==> config.mk <==
export PLATFORM = asap7
export DESIGN_NAME = mem_test_sequencer
export DESIGN_NICKNAME = d
export VERILOG_FILES = /design/src/rtl/mem_test_sequencer.sv
export SDC_FILE = /design/constraint.sdc
export NUM_CORES = 1
export LEC_CHECK = 0
export BUFFER_PORTS_ARGS = -buffer_cell BUFx4_ASAP7_75t_R
export CAP_MARGIN = 20
export CORE_MARGIN = 1
export CORE_UTILIZATION = 44
export CORNER = BC
export DETAILED_ROUTE_END_ITERATION = 12
export PLACE_DENSITY = 0.75
export SLEW_MARGIN = 0
export SYNTH_ARGS = -nofsm -noshare
export SYNTH_HDL_FRONTEND = slang
export SYNTH_SLANG_ARGS = --single-unit
==> constraint.sdc <==
# times in ps, capacitances in fF
create_clock -name clk -period 550 [get_ports clk]
set_clock_uncertainty 5 [all_clocks]
set_input_delay 110 -clock clk [delete_from_list [all_inputs] [get_ports clk]]
set_output_delay 110 -clock clk [all_outputs]
set_load 5 [all_outputs]
==> src/rtl/mem_test_sequencer.sv <==
// Memory self-test sequencer.
// Writes a generated pattern over addresses 0..last_addr, reads every location
// back through an RD_LAT-deep compare pipeline, and reports pass/fail, the
// mismatch count and the first failing address.
//
// state  | meaning
// -------+-----------------------------------------------------------------
// IDLE   | waiting for start; address holds its last value
// WRITE  | wr_en on the bus for the current address
// READ   | rd_en on the bus; {expected, address} pushed into compare pipe
// DRAIN  | last read issued, waiting RD_LAT cycles for its data to compare
// DONE   | one-cycle done pulse with the final pass verdict
module mem_test_sequencer #(
    parameter int DATA_W = 16,
    parameter int ADDR_W = 11,
    parameter int RD_LAT = 1,
    parameter int ERR_W  = 16
) (
    input  logic              clk,
    input  logic              reset,
    input  logic              start,
    input  logic              abort,
    input  logic [1:0]        mode,
    input  logic [1:0]        pattern_sel,
    input  logic [DATA_W-1:0] seed,
    input  logic [ADDR_W-1:0] last_addr,
    input  logic [DATA_W-1:0] rd_data,
    output logic [DATA_W-1:0] data_out,
    output logic [ADDR_W-1:0] address,
    output logic              wr_en,
    output logic              rd_en,
    output logic              chip_sel,
    output logic              busy,
    output logic              done,
    output logic              pass,
    output logic [ERR_W-1:0]  err_count,
    output logic [ADDR_W-1:0] first_err_addr,
    output logic              first_err_valid
);

    typedef enum logic [2:0] {
        S_IDLE,
        S_WRITE,
        S_READ,
        S_DRAIN,
        S_DONE
    } state_t;

    localparam logic [1:0] MODE_ILV   = 2'd0;
    localparam logic [1:0] MODE_BURST = 2'd1;
    localparam logic [1:0] MODE_RO    = 2'd2;

    // Number of address bits that fit into the data word for the address pattern.
    localparam int CW = (DATA_W < ADDR_W) ? DATA_W : ADDR_W;

    // DRAIN is a down-counter; terminal count 0 means RD_LAT cycles have passed.
    localparam logic [2:0] DRAIN_INIT = 3'(RD_LAT - 1);

    // Pattern generator shared by the write path and the expected-value path.
    function automatic logic [DATA_W-1:0] pattern_of(
        input logic [1:0]        sel,
        input logic [DATA_W-1:0] s,
        input logic [ADDR_W-1:0] a
    );
        logic [DATA_W-1:0] a_ext;
        a_ext = '0;
        a_ext[CW-1:0] = a[CW-1:0];
        case (sel)
            2'd0:    pattern_of = s;
            2'd1:    pattern_of = a_ext;
            2'd2:    pattern_of = s ^ a_ext;
            default: pattern_of = ~s;
        endcase
    endfunction

    state_t            state;
    logic [1:0]        mode_q;
    logic [1:0]        pat_q;
    logic [DATA_W-1:0] seed_q;
    logic [ADDR_W-1:0] last_q;
    logic [2:0]        drain_cnt;

    logic [ADDR_W-1:0] addr_inc;
    logic [DATA_W-1:0] exp_now;
    logic [DATA_W-1:0] next_data;
    logic              at_last;
    logic              flush;

    logic              pipe_vld  [RD_LAT];
    logic [DATA_W-1:0] pipe_exp  [RD_LAT];
    logic [ADDR_W-1:0] pipe_addr [RD_LAT];

    logic              cmp_miss;
    logic [ADDR_W-1:0] cmp_addr;

    assign addr_inc  = address + 1'b1;
    assign exp_now   = pattern_of(pat_q, seed_q, address);
    assign next_data = pattern_of(pat_q, seed_q, addr_inc);

    // The terminal address is found before incrementing so all-ones never wraps.
    assign at_last   = (address == last_q);

    // Abort only matters once a run is active; in IDLE it just blocks start.
    assign flush     = abort && (state != S_IDLE);

    assign cmp_miss  = pipe_vld[RD_LAT-1] && (rd_data != pipe_exp[RD_LAT-1]);
    assign cmp_addr  = pipe_addr[RD_LAT-1];

    // Compare delay line: each read's expected data and address ride along
    // until the memory returns the matching rd_data RD_LAT cycles later.
    always_ff @(posedge clk or posedge reset) begin
        if (reset) begin
            for (int i = 0; i < RD_LAT; i++) begin
                pipe_vld[i]  <= 1'b0;
                pipe_exp[i]  <= '0;
                pipe_addr[i] <= '0;
            end
        end else begin
            pipe_vld[0]  <= rd_en && !flush;
            pipe_exp[0]  <= exp_now;
            pipe_addr[0] <= address;
            for (int i = 1; i < RD_LAT; i++) begin
                pipe_vld[i]  <= pipe_vld[i-1] && !flush;
                pipe_exp[i]  <= pipe_exp[i-1];
                pipe_addr[i] <= pipe_addr[i-1];
            end
        end
    end

    // Sequencer FSM with registered bus, status and result outputs.
    always_ff @(posedge clk or posedge reset) begin
        if (reset) begin
            state           <= S_IDLE;
            mode_q          <= MODE_ILV;
            pat_q           <= 2'd0;
            seed_q          <= '0;
            last_q          <= '0;
            drain_cnt       <= '0;
            data_out        <= '0;
            address         <= '0;
            wr_en           <= 1'b0;
            rd_en           <= 1'b0;
            chip_sel        <= 1'b0;
            busy            <= 1'b0;
            done            <= 1'b0;
            pass            <= 1'b0;
            err_count       <= '0;
            first_err_addr  <= '0;
            first_err_valid <= 1'b0;
        end else if (flush) begin
            // Results gathered so far are kept; the in-flight compares are dropped.
            state    <= S_IDLE;
            wr_en    <= 1'b0;
            rd_en    <= 1'b0;
            chip_sel <= 1'b0;
            busy     <= 1'b0;
            done     <= 1'b0;
            pass     <= 1'b0;
        end else begin
            if (cmp_miss) begin
                if (err_count != '1) begin
                    err_count <= err_count + 1'b1;
                end
                if (!first_err_valid) begin
                    first_err_valid <= 1'b1;
                    first_err_addr  <= cmp_addr;
                end
            end

            case (state)
                S_IDLE: begin
                    done <= 1'b0;
                    if (start && !abort) begin
                        mode_q          <= (mode == MODE_BURST || mode == MODE_RO) ? mode : MODE_ILV;
                        pat_q           <= pattern_sel;
                        seed_q          <= seed;
                        last_q          <= last_addr;
                        err_count       <= '0;
                        first_err_valid <= 1'b0;
                        first_err_addr  <= '0;
                        pass            <= 1'b0;
                        address         <= '0;
                        data_out        <= pattern_of(pattern_sel, seed, '0);
                        busy            <= 1'b1;
                        chip_sel        <= 1'b1;
                        if (mode == MODE_RO) begin
                            state <= S_READ;
                            rd_en <= 1'b1;
                            wr_en <= 1'b0;
                        end else begin
                            state <= S_WRITE;
                            wr_en <= 1'b1;
                            rd_en <= 1'b0;
                        end
                    end
                end

                S_WRITE: begin
                    if (mode_q == MODE_BURST) begin
                        if (at_last) begin
                            // Straight into the read phase with no idle cycle.
                            state   <= S_READ;
                            wr_en   <= 1'b0;
                            rd_en   <= 1'b1;
                            address <= '0;
                        end else begin
                            address  <= addr_inc;
                            data_out <= next_data;
                        end
                    end else begin
                        // Interleaved: read back the address just written.
                        state <= S_READ;
                        wr_en <= 1'b0;
                        rd_en <= 1'b1;
                    end
                end

                S_READ: begin
                    if (at_last) begin
                        state     <= S_DRAIN;
                        rd_en     <= 1'b0;
                        drain_cnt <= DRAIN_INIT;
                    end else begin
                        address <= addr_inc;
                        if (mode_q == MODE_ILV) begin
                            state    <= S_WRITE;
                            rd_en    <= 1'b0;
                            wr_en    <= 1'b1;
                            data_out <= next_data;
                        end
                    end
                end

                S_DRAIN: begin
                    if (drain_cnt == '0) begin
                        // The final compare lands on this same edge, so fold it in.
                        state    <= S_DONE;
                        done     <= 1'b1;
                        busy     <= 1'b0;
                        chip_sel <= 1'b0;
                        pass     <= (err_count == '0) && !cmp_miss;
                    end else begin
                        drain_cnt <= drain_cnt - 1'b1;
                    end
                end

                S_DONE: begin
                    state <= S_IDLE;
                    done  <= 1'b0;
                end

                default: begin
                    state <= S_IDLE;
                end
            endcase
        end
    end

endmodule

==> impl_metrics.csv <==
group,metric,value,unit
synthesis,ys_ff_latch,125,
layout,final_util,54.0,%
timing,finalSetupViolCount,0,
clock_tree,cts_setup_buffers,0,
routing,drc,0,
worst_setup_path,crit_path_start_kind,"flip-flop",
synthesis,syn_inst,807,
worst_setup_path,cp.required,592,ps
layout,fillers,1286,
synthesis,synth_area_leaders,"DFFASRHQNx1 42%, OA21x2 4.8%, INVx1 4.3%",
worst_setup_path,critPathSlowestCell,"DFFASRHQNx1",
place,place_ws,180,ps
layout,area_growth_syn_to_layout,20.1,%
pwr,power_density,16200,nW/um^2
place,placed_area,128,um^2
grt,grt_max_degree,50,
routing,dr.pass1.iters,4,
floorplan,die_y,17.9,um
worst_hold_path,min_path_type,"flip-flop to flip-flop",
clock_tree,ctsHtreeMaxLevel,4,
worst_setup_path,worstPathArrival,395,ps
synthesis,syn_area,112,um^2
status,outcome,"completed",
timing,fin_ws,197,ps
grt,overflow,0,
synthesis,seq_area_frac_synth,42.4,%
routing,drtAntennaViolNets,0,
synthesis,synth.most_common_cell,"DFFASRHQNx1",
grt,grtUsageTotal,9.05,%
floorplan,pin_count,112,
clock_tree,numClockSinks,125,
worst_setup_path,cpPeakStageDelay,74,ps
run,maxCapViolCount,0,
pwr,total_power,2.17,mW
layout,layout-drive-gt1-share,34.2,%
grt,grt_pass1_wl,3730,um
pwr,vdd_drop_max,5.00,mV
worst_setup_path,worstPathMaxFanout,40,
clock_tree,clockBufferDepth,2,
timing,tns,0,ps
synthesis,ys_top_cells_by_count,"125 x DFFASRHQNx1, 109 x INVx1, 53 x OA21x2, 52 x AO21x1, 49 x NAND2x1",
clock_tree,cts-resized-gates,0,
routing,drt_wl_total,2410,um
place,place_hpwl,1790,um
clock_tree,cts_tree,"done",
timing,fin_crit,353,ps
timing,slew_violations,0,
floorplan,dieArea,322,um^2
layout,fin_area,134,um^2
worst_setup_path,crit_chain,"NAND3x1 > OR3x2 > NAND2x1 > OR5x1 > OAI22x1 > AO21x1",
floorplan,core_area,249,um^2
layout,fin_nets,1062,
floorplan,die_w,17.9,um
clock_tree,cts-root-buf,"BUFx4",
floorplan,num_rows,58,
routing,drt_iter0_drc,204,
pwr,p_leak,70.3,nW
synthesis,yosysWarnings,1,
clock_tree,cts_buffers,17,
timing,clock.fmax,2830,MHz
routing,routedWlPerCell,2.11,um
routing,viasPerCell,7.18,
synthesis,synth.largest_area_cell,"DFFASRHQNx1",
place,numPortBuffers,111,
routing,via_count,8190,
floorplan,start_util,45.0,%
timing,post-route-period-util,64.1,%
layout,antenna_cells,0,
clock_tree,clkLatencyLatePin,65,ps
timing,tightest_slew,151,ps
synthesis,yosysTopAreaCellShare,42.4,%
clock_tree,clk_pin_slew,13,ps
grt,first_global_vias,7245,
clock_tree,hold_buffers,0,
synthesis,synth_ff_type,"DFFASRHQNx1",
timing,slew_headroom,52.9,%
place,gp_congestion,0.593,
synthesis,synth_cell_types,37,
synthesis,synth.avg_cell_area,0.139,um^2
timing,hold_viol_final,0,
timing,rsz0062_at_grt,"false",
synthesis,async_reset_ff_share,100,%
worst_setup_path,end_kind,"flip-flop",
worst_setup_path,worst-setup-path-type,"flip-flop to flip-flop",
==> cell families (layout without fill, tap and decap cells) <==
| group | after synthesis | after routing | synth area share [%] |
|---|---|---|---|
| buf+inv | 164 | 257 | 8.16 |
| compound gates | 224 | 224 | 22.2 |
| other cells | 1 | 125 | 0.0391 |
| fa+ha+maj | 14 | 14 | 1.64 |
| xor+xnor | 37 | 37 | 5.31 |
| simple gates | 242 | 242 | 20.3 |
| flops | 125 | 125 | 42.4 |
==> worst max-delay path: cells and delay by family (launching register included) <==
family | cells | cell delay (ps)
flip-flops | 1 | 74
AO/OA/AOI/OAI | 2 | 26
AND/OR/NAND/NOR | 4 | 223
==> final cells by class <==
class / count / area [um^2] / area share [%]
Multi-Input combinational cell: 517 / 55.3 / 41.2
Sequential cell: 125 / 47.4 / 35.3
Timing Repair Buffer: 116 / 12.1 / 8.98
Tie cell: 125 / 5.47 / 4.07
Inverter: 109 / 4.80 / 3.57
Tap cell: 116 / 3.38 / 2.52
Clock buffer: 17 / 3.37 / 2.51
Clock inverter: 15 / 2.57 / 1.91
==> sequential cells by signal, summed over array words and instances, names as in the netlist, 2 cells and up <==
signal,cells
data_out,16
err_count,16
pipe_exp,16
seed_q,16
address,11
cmp_addr,11
first_err_addr,11
last_q,11
drain_cnt,3
state,3
mode_q,2
pat_q,2
==> per-stage QoR <==
step	hold slack, ps	std cells
finish	33.7	1140
global route	34.8	1140
CTS	33.8	1140
detailed placement	33.6	1108
global placement	33.4	1107
floorplan	32.3	931
==> per-layer routing <==
metal  vias to the layer above  part of all wire (%)  routed length, um  GRT usage, %
M5                           0                   2.8                 67          2.24
M2                        4526                    37                889          22.0
M7                           -                     0                  0             0
M3                         547                    49               1170          17.6
M1                        3036                     -                  -             -
M4                          81                    12                281          2.69
M6                           0                     0                  0             0
==> final timing paths <==
kind	start	to	slack [ps]	depth (start not counted)
min in group asynchronous	reset	err_count[0]$_DFFE_PP0N_	67	2
max	state[2]$_DFFE_PP0P_	err_count[7]$_DFFE_PP0N_	197	6
min	data_out[8]$_DFFE_PP0P_	data_out[8]$_DFFE_PP0P_	34	1
max in group asynchronous	reset	seed_q[1]$_DFFE_PP0P_	382	3
max reg2reg	state[2]$_DFFE_PP0P_	err_count[7]$_DFFE_PP0N_	197	6
min reg2reg	data_out[8]$_DFFE_PP0P_	data_out[8]$_DFFE_PP0P_	34	1
==> cells in the final DEF (no fill, tap or decap), drive strengths merged <==
cell type / n
OR3: 40
OA31: 1
AND5: 6
BUF: 133
AO32: 13
CKINVDC: 5
TIEHI: 125
XOR2: 29
AOI21: 12
INV: 119
MAJ: 14
AO211: 2
AO222: 1
NOR3: 7
OR5: 3
NOR2: 34
OA211: 39
OA21: 53
AO21: 52
DFFASRHQN: 125
OAI21: 35
AND2: 19
AND4: 11
OAI22: 9
XNOR2: 8
OR2: 28
OR4: 17
NAND2: 49
AND3: 25
AOI211: 4
AO221: 3
NAND3: 3
==> where the power goes <==
| part | internal [mW] | switching (mW) | total [mW] |
|---|---|---|---|
| Combinational | 0.572 | 0.582 | 1.15 |
| Clock | 0.193 | 0.173 | 0.366 |
| Sequential | 0.512 | 0.143 | 0.655 |
(Power assumes the default switching activity.)
